`src/rtl/spi_loopback_link.sv`:
```
// SPI mode-0 master and slave joined by internal nets; the slave echoes the previous byte.
// Build option: define SPI_LSB_FIRST_EN to shift LSB first on both ends (default MSB first).
module spi_loopback_link #(
  parameter int CLK_DIV = 2,
  parameter int DATA_W  = 8
) (
  input  logic              clk,
  input  logic              rst,
  input  logic              send,
  input  logic [DATA_W-1:0] send_data,
  output logic [DATA_W-1:0] received_data,
  output logic              master_busy,
  output logic              slave_busy,
  output logic              ready
);

`ifdef SPI_LSB_FIRST_EN
  localparam bit LSB_FIRST = 1'b1;
`else
  localparam bit LSB_FIRST = 1'b0;
`endif

  localparam int BC_W = $clog2(DATA_W + 1);
  localparam int PH_W = (CLK_DIV > 1) ? $clog2(CLK_DIV) : 1;
  localparam logic [PH_W-1:0] PH_LAST  = PH_W'(CLK_DIV - 1);
  localparam logic [BC_W-1:0] BIT_LAST = BC_W'(DATA_W - 1);
  localparam logic [BC_W-1:0] BIT_FULL = BC_W'(DATA_W);

  typedef enum logic [1:0] {IDLE, XFER, DONE} state_t;

  // Master state
  state_t            state_q, state_d;
  logic [DATA_W-1:0] tx_shift_q, tx_shift_d;
  logic [DATA_W-1:0] rx_shift_q, rx_shift_d;
  logic [BC_W-1:0]   bit_cnt_q, bit_cnt_d;
  logic [PH_W-1:0]   ph_cnt_q, ph_cnt_d;
  logic              sclk_q, sclk_d;
  logic              cs_n_q, cs_n_d;
  logic              mosi_q, mosi_d;
  logic [DATA_W-1:0] received_data_q, received_data_d;
  logic              master_busy_q, master_busy_d;
  logic              ready_q, ready_d;

  // Slave state
  logic              sclk_prev_q, cs_n_prev_q;
  logic [DATA_W-1:0] s_tx_q, s_tx_d;
  logic [DATA_W-1:0] s_rx_shift_q, s_rx_shift_d;
  logic [BC_W-1:0]   s_bit_cnt_q, s_bit_cnt_d;
  logic [DATA_W-1:0] slave_rx_q, slave_rx_d;
  logic              miso_q, miso_d;
  logic              slave_busy_q, slave_busy_d;

  logic sclk_rise, sclk_fall, cs_fall, cs_rise;

  always_comb begin
    state_d         = state_q;
    tx_shift_d      = tx_shift_q;
    rx_shift_d      = rx_shift_q;
    bit_cnt_d       = bit_cnt_q;
    ph_cnt_d        = ph_cnt_q;
    sclk_d          = sclk_q;
    cs_n_d          = cs_n_q;
    mosi_d          = mosi_q;
    received_data_d = received_data_q;
    master_busy_d   = master_busy_q;
    ready_d         = ready_q;
    case (state_q)
      IDLE: begin
        if (send) begin
          tx_shift_d    = send_data;
          cs_n_d        = 1'b0;
          master_busy_d = 1'b1;
          mosi_d        = LSB_FIRST ? send_data[0] : send_data[DATA_W-1];
          bit_cnt_d     = '0;
          ph_cnt_d      = '0;
          sclk_d        = 1'b0;
          state_d       = XFER;
        end
      end
      XFER: begin
        if (ph_cnt_q == PH_LAST) begin
          ph_cnt_d = '0;
          sclk_d   = ~sclk_q;
          if (!sclk_q) begin
            rx_shift_d = LSB_FIRST ? {miso_q, rx_shift_q[DATA_W-1:1]}
                                   : {rx_shift_q[DATA_W-2:0], miso_q};
          end else if (bit_cnt_q == BIT_LAST) begin
            // Final falling edge closes the frame instead of driving another bit.
            sclk_d          = 1'b0;
            cs_n_d          = 1'b1;
            received_data_d = rx_shift_q;
            ready_d         = 1'b1;
            state_d         = DONE;
          end else begin
            bit_cnt_d  = bit_cnt_q + BC_W'(1);
            tx_shift_d = LSB_FIRST ? (tx_shift_q >> 1) : (tx_shift_q << 1);
            mosi_d     = LSB_FIRST ? tx_shift_q[1] : tx_shift_q[DATA_W-2];
          end
        end else begin
          ph_cnt_d = ph_cnt_q + PH_W'(1);
        end
      end
      DONE: begin
        master_busy_d = 1'b0;
        ready_d       = 1'b0;
        state_d       = IDLE;
      end
      default: state_d = IDLE;
    endcase
  end

  // The slave sees the master's registered SCLK/CS_n one clock late.
  assign sclk_rise = sclk_q & ~sclk_prev_q;
  assign sclk_fall = ~sclk_q & sclk_prev_q;
  assign cs_fall   = ~cs_n_q & cs_n_prev_q;
  assign cs_rise   = cs_n_q & ~cs_n_prev_q;

  always_comb begin
    s_tx_d       = s_tx_q;
    s_rx_shift_d = s_rx_shift_q;
    s_bit_cnt_d  = s_bit_cnt_q;
    slave_rx_d   = slave_rx_q;
    miso_d       = miso_q;
    slave_busy_d = slave_busy_q;
    if (cs_rise) begin
      if (s_bit_cnt_q == BIT_FULL) begin
        slave_rx_d = s_rx_shift_q;
      end
      slave_busy_d = 1'b0;
    end else if (cs_fall) begin
      s_tx_d       = slave_rx_q;
      miso_d       = LSB_FIRST ? slave_rx_q[0] : slave_rx_q[DATA_W-1];
      s_rx_shift_d = '0;
      s_bit_cnt_d  = '0;
      slave_busy_d = 1'b1;
    end else if (!cs_n_q) begin
      if (sclk_rise) begin
        s_rx_shift_d = LSB_FIRST ? {mosi_q, s_rx_shift_q[DATA_W-1:1]}
                                 : {s_rx_shift_q[DATA_W-2:0], mosi_q};
        if (s_bit_cnt_q != BIT_FULL) begin
          s_bit_cnt_d = s_bit_cnt_q + BC_W'(1);
        end
      end
      if (sclk_fall) begin
        s_tx_d = LSB_FIRST ? (s_tx_q >> 1) : (s_tx_q << 1);
        miso_d = LSB_FIRST ? s_tx_q[1] : s_tx_q[DATA_W-2];
      end
    end
  end

  always_ff @(posedge clk or posedge rst) begin
    if (rst) begin
      state_q         <= IDLE;
      tx_shift_q      <= '0;
      rx_shift_q      <= '0;
      bit_cnt_q       <= '0;
      ph_cnt_q        <= '0;
      sclk_q          <= 1'b0;
      cs_n_q          <= 1'b1;
      mosi_q          <= 1'b0;
      received_data_q <= '0;
      master_busy_q   <= 1'b0;
      ready_q         <= 1'b0;
      sclk_prev_q     <= 1'b0;
      cs_n_prev_q     <= 1'b1;
      s_tx_q          <= '0;
      s_rx_shift_q    <= '0;
      s_bit_cnt_q     <= '0;
      slave_rx_q      <= '0;
      miso_q          <= 1'b0;
      slave_busy_q    <= 1'b0;
    end else begin
      state_q         <= state_d;
      tx_shift_q      <= tx_shift_d;
      rx_shift_q      <= rx_shift_d;
      bit_cnt_q       <= bit_cnt_d;
      ph_cnt_q        <= ph_cnt_d;
      sclk_q          <= sclk_d;
      cs_n_q          <= cs_n_d;
      mosi_q          <= mosi_d;
      received_data_q <= received_data_d;
      master_busy_q   <= master_busy_d;
      ready_q         <= ready_d;
      sclk_prev_q     <= sclk_q;
      cs_n_prev_q     <= cs_n_q;
      s_tx_q          <= s_tx_d;
      s_rx_shift_q    <= s_rx_shift_d;
      s_bit_cnt_q     <= s_bit_cnt_d;
      slave_rx_q      <= slave_rx_d;
      miso_q          <= miso_d;
      slave_busy_q    <= slave_busy_d;
    end
  end

  assign received_data = received_data_q;
  assign master_busy   = master_busy_q;
  assign slave_busy    = slave_busy_q;
  assign ready         = ready_q;

endmodule

```
`config.mk`:
```
export PLATFORM = ihp-sg13g2
export DESIGN_NAME = spi_loopback_link
export DESIGN_NICKNAME = d
export VERILOG_FILES = /design/src/rtl/spi_loopback_link.sv
export SDC_FILE = /design/constraint.sdc
export NUM_CORES = 1
export LEC_CHECK = 0
export ABC_CLOCK_PERIOD_IN_PS = 4300
export BUFFER_PORTS_ARGS = -buffer_cell sg13g2_buf_2
export CORE_ASPECT_RATIO = 1.2
export CORE_MARGIN = 20
export CORE_UTILIZATION = 50
export DETAILED_ROUTE_END_ITERATION = 10
export GPL_TIMING_DRIVEN = 0
export PLACE_DENSITY = 0.83
export REMOVE_ABC_BUFFERS = 1
export SYNTH_ARGS = -nofsm -noshare
export SYNTH_HDL_FRONTEND = slang
export SYNTH_SLANG_ARGS = --single-unit
```
`constraint.sdc`:
```
create_clock -name clk -period 4.3 [get_ports clk]
set_clock_uncertainty 0.1 [all_clocks]
set_input_delay 0.86 -clock clk [delete_from_list [all_inputs] [get_ports clk]]
set_output_delay 0.86 -clock clk [all_outputs]
set_load 0.005 [all_outputs]
```
# --- Word level (Yosys, flattened, before mapping) ---
# Cells that the tools add are included.
# W data, S select, Z words.
classes:
  n_addsub: 3
  eq_ne: 11
  n_mux: 49
  n_bitwise: 9
  n_reduce_logical: 21
op_table:
  columns: ["op", "count"]
  rows:
  - ["$mux W7", 7]
  - ["$mux W4", 8]
  - ["$mux W8", 3]
  - ["$mux W1", 18]
  - ["$reduce_and A4 Y1", 4]
  - ["$pmux W7 S2", 1]
  - ["$reduce_bool A2 Y1", 7]
  - ["$pmux W1 S2", 6]
  - ["$reduce_and A3 Y1", 4]
  - ["$ne A2 B2 Y1 const B", 5]
  - ["$reduce_and A5 Y1", 2]
  - ["$add A4 B1 Y4 const B", 2]
  - ["$mux W2", 4]
  - ["$pmux W4 S2", 1]
  - ["$reduce_and A2 Y1", 3]
  - ["$not A1 Y1", 5]
  - ["$and A1 B1 Y1", 4]
  - ["$eq A4 B3 Y1 const B", 1]
  - ["$eq A4 B4 Y1 const B", 1]
  - ["$ne A4 B4 Y1 const B", 1]
  - ["$pmux W2 S2", 1]
  - ["$eq A2 B1 Y1 const B", 1]
  - ["$eq A2 B2 Y1 const B", 1]
  - ["$logic_not A2 Y1", 1]
  - ["2 further kinds", 2]
word_totals:
  register_bits: 66
  in_bits: 11
  out_inout_bits: 11
  wordCells: 112

# --- Logic depth before layout (Yosys ltp) ---
# Gate-level depths: netlist of run 1.
depth:
  word_depth: 5
  mapped_depth: 6
  mapped_depth_nobuf: 4

# --- Least setup slack after synthesis of run 1 ---
# No wires, ideal clock.
synth_timing:
  kind: "input port to flip-flop"
  startpoint: "input port send"
  endpoint: "register bit_cnt_q[2]"
  setup_time_ns: 0.128
  arrival_ns: 1.365
  t_required_ns: 4.072
  slack_ns: 2.707
  cell_stages: 5
  n_path_buf: 1
  cell_sequence: "nand2b_1 -> a21oi_1 -> buf_2 -> nand3_1 -> a22oi_1"
synth_between:
  elab_chain_cells: 2
synth_lines:
  columns: ["item", "line_no", "rtl"]
  rows:
  - ["start: declaration", "9", "input logic send,"]
  - ["$ne A2 B2 Y1 (no line)", null, null]
  - ["$reduce_and A5 Y1 (no line)", null, null]
  - ["end signal: assignment", "176", "bit_cnt_q <= bit_cnt_d;"]
  - ["end: declaration", "35", "logic [BC_W-1:0] bit_cnt_q, bit_cnt_d;"]
# No other way between the ends.
# A chain may end at the register's enable or synchronous reset.

==> results by stage, run 1 <==
Run status:
- The flow ran to the end, but the final reports show violations.
- The final reports fail on max-fanout violations.

Global routing:
- The initial antenna violation count came to 0.
- The global-route usage over all layers is 5.56%.
- The total congestion overflow is 0.
- The number of global-route vias before repair came to 1944.
- Entering global routing, the biggest net connects 17 pins.
- The first global-routing pass estimated 12300 µm of wire.

Clocking:
- The root buffer selected by CTS is sg13g2_buf_4.
- The CTS H-tree depth is 4.
- Clock-pin slew was measured on the worst setup and hold paths at 30 ps.
- The TritonCTS buffer count is 17.
- After clock tree synthesis, the flow added hold-fix buffers numbering 0.
- TritonCTS built the clock tree.
- Once the clock tree was built, the setup fixing pass inserted 0 buffers.
- The number of gates given a new drive strength after cts is 0.
- The maximum buffer depth of the clock tree is 2.
- The number of clock sinks seen by CTS is 66.
- The clock reaches the later pin of the worst-skew pair after 330 ps.

STA:
- Based on the critical path, the design can be clocked at up to 0.597 GHz.
- The sum of negative setup slack is 0 ps.
- The max-fanout violation count is 1.
- The worst slew slack as a fraction of its limit is 81.8%.
- Setup violations remaining at the end of the flow were counted as 0.
- The share of the clock period used by the worst path is 38.9%.
- The number of hold violations in the final report is 0.
- The final number of max-transition violations is 0.
- Counting I/O delays and the setup requirement, the final critical path takes 1670 ps.
- At the pin with the least slew margin, the transition time is 457 ps.
- Setup repair after global routing left no endpoint under its margin.
- The worst hold-check slack is 191 ps.

Logic synthesis:
- In this run the biggest area consumer among cell types represents 62.4% of the synthesized area.
- The number of synthesized register bits is 66.
- The fraction of the mapped netlist area in compound gates is 6.93%.
- The netlist uses 24 different library cells.
- The register area share after synthesis is 62.4%.
- After synthesis, the largest family of logic cells by area is multiplexers.
- Counting every instance in the synthesized netlist gives 237.
- After Yosys synthesis, and, or, nand and nor cells account for 9.91% of the synthesized area.
- The cell area that synthesis handed to floorplanning was 5180 µm².
- The synthesized netlist devotes 0.841% of its cell area to XOR and XNOR gates.
- The share of cell area taken by muxes after synthesis is 15.8%.
- Sorting the synthesized cells by area gives the leading types as sg13g2_dfrbpq_1 62%, sg13g2_mux2_1 16%, sg13g2_o21ai_1 3.3%, sg13g2_nand2b_1 2.3%, sg13g2_inv_1 2.1%.
- By count the netlist is led by 66 x sg13g2_dfrbpq_1, 45 x sg13g2_mux2_1, 20 x sg13g2_inv_1, 19 x sg13g2_o21ai_1, 13 x sg13g2_nand2b_1.
- The most common cell in the synthesized netlist is sg13g2_dfrbpq_1.
- A synthesized cell averages 21.9 µm².
- The library cell occupying the most area in the post-synthesis netlist is sg13g2_dfrbpq_1.
- For this run, the number of Yosys warnings is 1.
- Among all flip-flop cells after synthesis, the most frequent one is sg13g2_dfrbpq_1.

Power:
- The power density of the placed cells is 228 nW/µm².
- The analysis attributes to cell leakage a power of 280 nW.
- The worst vdd rail ir drop is 1160 µV.

Critical path:
- The end of the worst register-to-register path is received_data[7]$_DFFE_PP0P_.
- The number of cell instances on the worst register-to-register path is 5.
- The cell that appears most often on the critical path is sg13g2_buf_1.
- The critical path goes through buf_2, inv_1, buf_1, buf_1, buf_1, buf_1.
- The kind of launch point of the worst setup path is an input port.
- The internal reg-to-reg setup slack is 2900 ps.
- STA classifies the critical path endpoint as an async pin.
- The critical-path maximum fanout is 8.
- In this design, the stage delay of the slowest critical-path cell is 260 ps.
- At the worst endpoint, the arrival time is 1720 ps.
- On the critical path, the stage with the largest delay is an instance of sg13g2_buf_1.
- The worst setup path is of the input port to async pin kind.
- The cell family contributing the most delay on the critical path is buffers and inverters.
- The reg-to-reg critical path startpoint is bit_cnt_q[0]$_DFFE_PP0P_.
- The data required time at the worst endpoint is 4350 ps.
- The buffering stage count on the worst path with inverters included is 6.

Hold path:
- The min-delay analysis places its worst path in the category flop to flop.
- The number of instances on the worst hold path is 2.
- The worst min-delay path endpoint is s_tx_q[0]$_DFFE_PP0P_.
- In this run the most critical hold path is launched from s_tx_q[0]$_DFFE_PP0P_.

Detailed routing:
- Before antenna repair, the detailed router went through 4 iterations.
- In the routed design, unresolved DRC markers number 0.
- The post-detailed-route via-to-cell ratio is 5.93.
- After detailed routing, the average wire length per cell comes to 24.5 µm.
- The number of DRC markers in iteration 0 is 83.
- The number of nets with antenna violations after detailed routing is 0.
- The routed wire length is 7370 µm.
- The routed layout has 1785 vias.

Layout:
- After the flow finishes, the layout carries non-filler instances totaling 301.
- The layout overhead on the synthesized area is 13.8%.
- The final standard cell area without fillers is 5890 µm².
- The fraction of final layout cells with drive strength greater than 1 is 13.6%.
- The final antenna diode count is 0.
- The total number of nets in the final design is 300.
- Cells fill 60.1% of the core in the end.

Die:
- The die is 152 µm tall.
- In this run the core area contains 28 standard-cell rows.
- The design received a total of 0 well taps at floorplan.
- The number of ports placed on the die boundary is 22.
- The area of the die is 20100 µm².
- The total area inside the core boundary comes to 9810 µm².
- The die span in x is 133 µm.
- The starting density of the core is 52.8%.

Place:
- The number of cells after detailed placement is 270.
- The count of buffers from port buffering is 21.
- The final estimated routing congestion in global placement is 0.489.
- The placed instances occupy a cell area of 5430 µm².
- After legalization and detailed placement, the total HPWL measured 5450 µm.

Flow run:
- The max-capacitance violation count is 0.
-- registers in the layout, summed over array words and instances (netlist names), 2 cells and up --
name / cells
received_data: 8
rx_shift_q: 8
s_rx_shift_q: 8
slave_rx_q: 8
s_tx_q: 7
tx_shift_q: 7
bit_cnt_q: 4
s_bit_cnt_q: 4
state_q: 2
-- layout by cell type (no fill, tap or decap) --
cell type        instances
sg13g2_dfrbpq_1         66
sg13g2_mux2_1           45
sg13g2_inv_1            34
sg13g2_buf_1            22
sg13g2_buf_2            21
sg13g2_o21ai_1          19
sg13g2_buf_8            16
sg13g2_nand2b_1         13
sg13g2_a22oi_1          10
sg13g2_nand2_1           9
sg13g2_and2_1            8
sg13g2_nand3_1           7
sg13g2_nor2_1            6
sg13g2_nor3_1            5
sg13g2_a21o_1            4
sg13g2_a21oi_1           3
sg13g2_nor2b_1           3
sg13g2_xnor2_1           3
sg13g2_nand3b_1          2
sg13g2_nor2_2            1
sg13g2_nand2b_2          1
sg13g2_nor3_2            1
sg13g2_nor4_1            1
sg13g2_buf_4             1
-- per-layer routing --
| metal | track usage [%] | vias to the layer above | wire [µm] |
|---|---|---|---|
| Metal2 | 14.6 | 789 | 4150 |
| Metal4 | 0 | 0 | 63 |
| Metal1 | - | 982 | - |
| Metal3 | 8.37 | 14 | 3160 |
| Metal5 | 0 | - | 0 |
-- layout make-up --
cell class,instances,area (µm²)
clock inverters,14,76.2
multi-input cells,141,1730
flip-flops and latches,66,3230
clock buffers,17,392
inverters,20,109
fillers,493,3910
repair buffers,43,350
-- per-stage QoR --
step                total power [W]  setup slack, ps
finish                      0.00134             2630
global route                0.00138             2570
CTS                         0.00135             2610
detailed placement         0.000889             2270
global placement           0.000885             1560
floorplan                  0.000874             1980
-- worst reg2reg max path, stage delays in order, from the launching register on --
cell,delay (ps)
sg13g2_dfrbpq_1,220
sg13g2_nand3_1,160
sg13g2_nand2b_2,170
sg13g2_nor3_2,170
sg13g2_buf_1,240
sg13g2_mux2_1,210
-- worst max-delay path by stage --
stage | startpoint | to | slack, ps | depth (start not counted)
floorplan | rst | bit_cnt_q[0]$_DFFE_PP0P_ | 1980 | 1
global placement | rst | s_bit_cnt_q[1]$_DFFE_PP0P_ | 1560 | 2
finish | rst | slave_rx_q[0]$_DFFE_PP0P_ | 2630 | 6
CTS | rst | slave_rx_q[0]$_DFFE_PP0P_ | 2610 | 6
detailed placement | rst | slave_rx_q[0]$_DFFE_PP0P_ | 2270 | 6
global route | rst | s_rx_shift_q[2]$_DFFE_PP0P_ | 2570 | 6
-- kinds of logic (layout without fill, tap and decap cells) --
group / count (synthesis) / after routing
compound gates: 36 / 36
buf+inv: 30 / 94
xor+xnor: 3 / 3
mux: 45 / 45
flops: 66 / 66
simple gates: 57 / 57
-- where the power goes --
group | internal, W | switching [W]
registers | 0.000838 | 0.00000487
clock network | 0.000290 | 0.000174
logic | 0.0000149 | 0.0000226
Note: power is estimated with default switching activity, not from simulation.
==> run 2, diff against run 1 <==
Settings changed: ABC_AREA set to 1, ABC_CLOCK_PERIOD_IN_PS 4300 to 1700.
Clock period 4.3 ns to 1.7 ns, I/O delays scaled along.
==> results by stage, run 2 <==
Run status:
- The flow ran to the end, but the final reports show violations.
- The checks that failed: max-fanout violations.

Detailed routing:
- The number of optimization iterations in the first detailed-route pass is 4 (unchanged).
- The routed wire length was 8960 µm (+22%).
- The number of nets with antenna violations after detailed routing is 0 (unchanged).
- The number of DRC markers in iteration 0 was 153 (+84%).
- The post-detailed-route via-to-cell ratio is 5.87 (-0.97%).
- The remaining design rule violation count was 0 (unchanged).
- The per-cell routed wire length is 21.9 µm (-11%).
- The total number of vias came to 2402 (+35%).

Logic synthesis:
- The commonest cells after synthesis are 69 x sg13g2_nand2_1, 66 x sg13g2_dfrbpq_1, 44 x sg13g2_inv_1, 41 x sg13g2_o21ai_1, 27 x sg13g2_nand3_1.
- The count of unique library cells instantiated by Yosys is 23 (-4.2%).
- The mean post-synth cell area came to 16.4 µm² (-25%).
- The gate count of the mapped netlist was 335 (+41%).
- The library cell occupying the most area in the post-synthesis netlist is sg13g2_dfrbpq_1.
- The post-synth design cell area is 5490 µm² (+5.9%).
- Among all flip-flop cells after synthesis, the most frequent one is sg13g2_dfrbpq_1.
- The proportion of netlist area held by the largest area contributor came to 58.9% (-3.5 points).
- The number of warnings printed during yosys synthesis was 1 (unchanged).
- The number of synthesized register bits is 66 (unchanged).
- The register area share after synthesis is 58.9% (-3.5 points).
- The most frequent cell after synthesis is sg13g2_nand2_1.
- After synthesis, the cell types taking the most area are sg13g2_dfrbpq_1 59%, sg13g2_nand2_1 9.1%, sg13g2_o21ai_1 6.8%, sg13g2_nand3_1 4.5%, sg13g2_inv_1 4.4%.

Layout:
- The final instance count without filler cells came to 409 (+36%).
- Leaving out fill and tap cells, the most frequent cell in the layout is sg13g2_nand2_1.
- Compared with the post-synthesis result, the final layout area differs by 14.1%.
- The total number of nets in the final design is 408 (+36%).
- The fraction of final layout cells with drive strength greater than 1 is 17.1% (+3.5 points).
- The count of filler cells inserted in the layout is 538 (+9.1%).
- The final standard cell area without fillers came to 6260 µm² (+6.2%).
- Leaving out fill and tap cells, the most frequent cells in the layout are 68 x sg13g2_nand2_1, 65 x sg13g2_dfrbpq_1, 58 x sg13g2_inv_1.
- The final antenna diode count was 0 (unchanged).

Critical path:
- The data arrival time of the critical path came to 1650 ps (-70 ps).
- The cell that appears most often on the critical path is sg13g2_nand2_2.
- The critical-path maximum fanout is 8 (unchanged).
- The kind of launch point of the worst setup path is a flop.
- The cell with the biggest individual delay on the critical path is sg13g2_dfrbpq_1.
- The start-to-end type of the worst setup path is flop to flop.
- The data required time at the worst endpoint is 1810 ps (-2540 ps).
- The delay contributed by the slowest stage of the critical path came to 240 ps (-20 ps).
- The internal reg-to-reg setup slack is 170 ps (-2730 ps).
- STA classifies the critical path endpoint as a flop.
- Walking the worst path, the cells encountered are nand2_2, nor3_2, buf_2, nand2_2, buf_1, nand2_2, buf_2, nand2_1, nand2_1.

Clocking:
- The TritonCTS buffer count is 17 (unchanged).
- The number of clock sinks seen by CTS was 66 (unchanged).
- The clock latency on the worst-skew pair is 330 ps (about the same).
- The CTS H-tree depth was 4 (unchanged).
- The total of hold buffers inserted after clock tree synthesis is 0 (unchanged).
- The tree is rooted in a sg13g2_buf_4.
- TritonCTS built the clock tree.
- The maximum buffer depth of the clock tree is 2 (unchanged).
- The clock transition at the registers of the reported paths came to 30 ps (about the same).

Power:
- The cell-internal power is 0.00282 W (+150%).
- The switching power share of the total came to 14.5% (-0.49 points).
- The leakage component of the power is 295 nW (+5.4%).
- The worst vdd rail ir drop was 5380 µV (+360%).
- The clock share of power is 36.0% (+1.5 points).
- The sequential cell fraction of total power is 63.0% (+0.3 points).
- The proportion of power drawn by combinational gates is 1.0% (-1.8 points).
- The total power of the final layout was 0.00330 W (+150%).
- The power density of the placed cells is 528 nW/µm² (+130%).
- The net switching power was 0.000480 W (+140%).

Global routing:
- The pin count of the biggest net entering global routing is 17 (unchanged).
- The first-pass GRT wire length came to 15000 µm (+22%).
- The initial antenna violation count was 0 (unchanged).
- The total congestion overflow came to 0 (unchanged).
- The global-route usage over all layers is 6.44% (+0.88 points).
- The number of global-route vias before repair is 2460 (+27%).

Place:
- The post-detailed-placement cell area was 5780 µm² (+6.6%).
- The number of cells after detailed placement was 378 (+40%).
- The minimum setup slack after placement is -19.6 ps (-2290 ps).
- The final estimated routing congestion in global placement came to 0.502 (+2.6%).
- The count of buffers from port buffering came to 21 (unchanged).
- The placed wire-length estimate after detailed placement is 6730 µm (+23%).

Die:
- The area of the die is 21000 µm² (+4.2%).
- The starting density of the core is 52.7% (-0.17 points).
- The overall die height is 155 µm (+2.1%).
- The number of rows created at floorplan is 29 (+3.6%).
- The core box area is 10400 µm² (+6.3%).
- The number of ports placed on the die boundary is 22 (unchanged).
- The number of tapcells is 0 (unchanged).
- The die span in x was 136 µm (+2.0%).

STA:
- The worst slew slack as a fraction of its limit is 87.9% (+6.1 points).
- The share of the clock period used by the worst path is 90.2%.
- The post-layout minimum cycle time is 1530 ps.
- The final number of max-transition violations is 0 (unchanged).
- Timing would allow up to 0.652 GHz.
- The smallest setup slack after layout is 167 ps (-2460 ps).
- The number of hold violations in the final report is 0 (unchanged).
- The slew of the pin with the lowest slew margin was 305 ps (-152 ps).
- The final setup violation count came to 0 (unchanged).
- Setup repair after global routing left no endpoint under its margin.
- The max-fanout violation count is 1 (unchanged).

Flow run:
- The max-capacitance violation count is 0 (unchanged).

Hold path:
- The type of the tightest min-delay check is input port to flop.
[run 2: cell types whose count changed in the layout (fill, tap and decap cells not counted), sizes merged, moves of 8 or more]
cell / previous run / this run
nor2: 7 / 23
buf: 60 / 73
inv: 34 / 60
a22oi: 10 / 1
nand4: 0 / 9
a21oi: 3 / 11
o21ai: 19 / 41
nand2b: 14 / 1
nand2: 9 / 87
mux2: 45 / 3
nand3: 7 / 27
[run 2: worst paths after layout]
check,start,to,cells past startpoint
worst max-delay path,bit_cnt_q[0]$_DFFE_PP0P_,bit_cnt_q[2]$_DFFE_PP0P_,9
worst min-delay path,send_data[0],tx_shift_q[0]$_DFFE_PP0P_,3
worst max register to register,bit_cnt_q[0]$_DFFE_PP0P_,bit_cnt_q[2]$_DFFE_PP0P_,9
worst min register to register,sclk_q$_DFFE_PP0P_,sclk_prev_q$_DFF_PP0_,0
max in group asynchronous,rst,sclk_prev_q$_DFF_PP0_,5
min in group asynchronous,rst,s_tx_q[5]$_DFFE_PP0P_,4
[run 2: metal layers]
layer   vias up  routed length, µm  track usage (%)
Metal5        -                  0                0
Metal4        0                357            0.510
Metal3       58               3530             9.03
Metal2     1071               5080             17.2
Metal1     1273                  -                -
[run 2: kinds of logic after synthesis]
kind of cell	Yosys count	synth area share, %
buffers and inverters	59	7.37
muxes	3	0.992
DFF	66	58.9
and+or+nand+nor	154	23.9
AOI/OAI and AO/OA	53	8.80
[run 2: what timing repair did]
item                                   in CTS  in global routing
pin swaps                                   0                  0
setup buffers                               0                  0
setup endpoints to repair                   3                 12
endpoints found under the hold margin       0                  0
resized for setup                           1                  5
[run 2: power by group through the flow]
stage	sequential, W	combinational (W)	clock [W]
2_1_floorplan	0.00211	0.0000144	0
3_3_place_gp	0.00211	0.0000263	0
3_5_place_dp	0.00210	0.0000339	0
4_1_cts	0.00208	0.0000342	0.00120
5_1_grt	0.00208	0.0000367	0.00127
6_report	0.00208	0.0000332	0.00119
[run 2: metrics by stage]
step	hold WS, ps	TNS, ps	util, %
final	81.7	0	60.1
after global routing	61.7	0	60.1
after CTS	66.3	0	60.0
after detailed placement	131	-45.6	55.5
after global placement	121	-35740	53.0
after floorplan	112	-6740	-
[run 2: worst max-delay path: cells and delay by family (launching register included)]
family,cells,cell delay (ps)
buf+inv,3,510
simple gates,6,550
flops,1,240
[run 2: final cells by class]
type	count	area (µm²)	area share, %
clock buffer	17	392	6.26
inverter	46	254	4.06
multi-input combinational	210	1850	29.6
timing repair buffer	56	452	7.22
sequential	66	3240	51.7
clock inverter	14	76.2	1.22
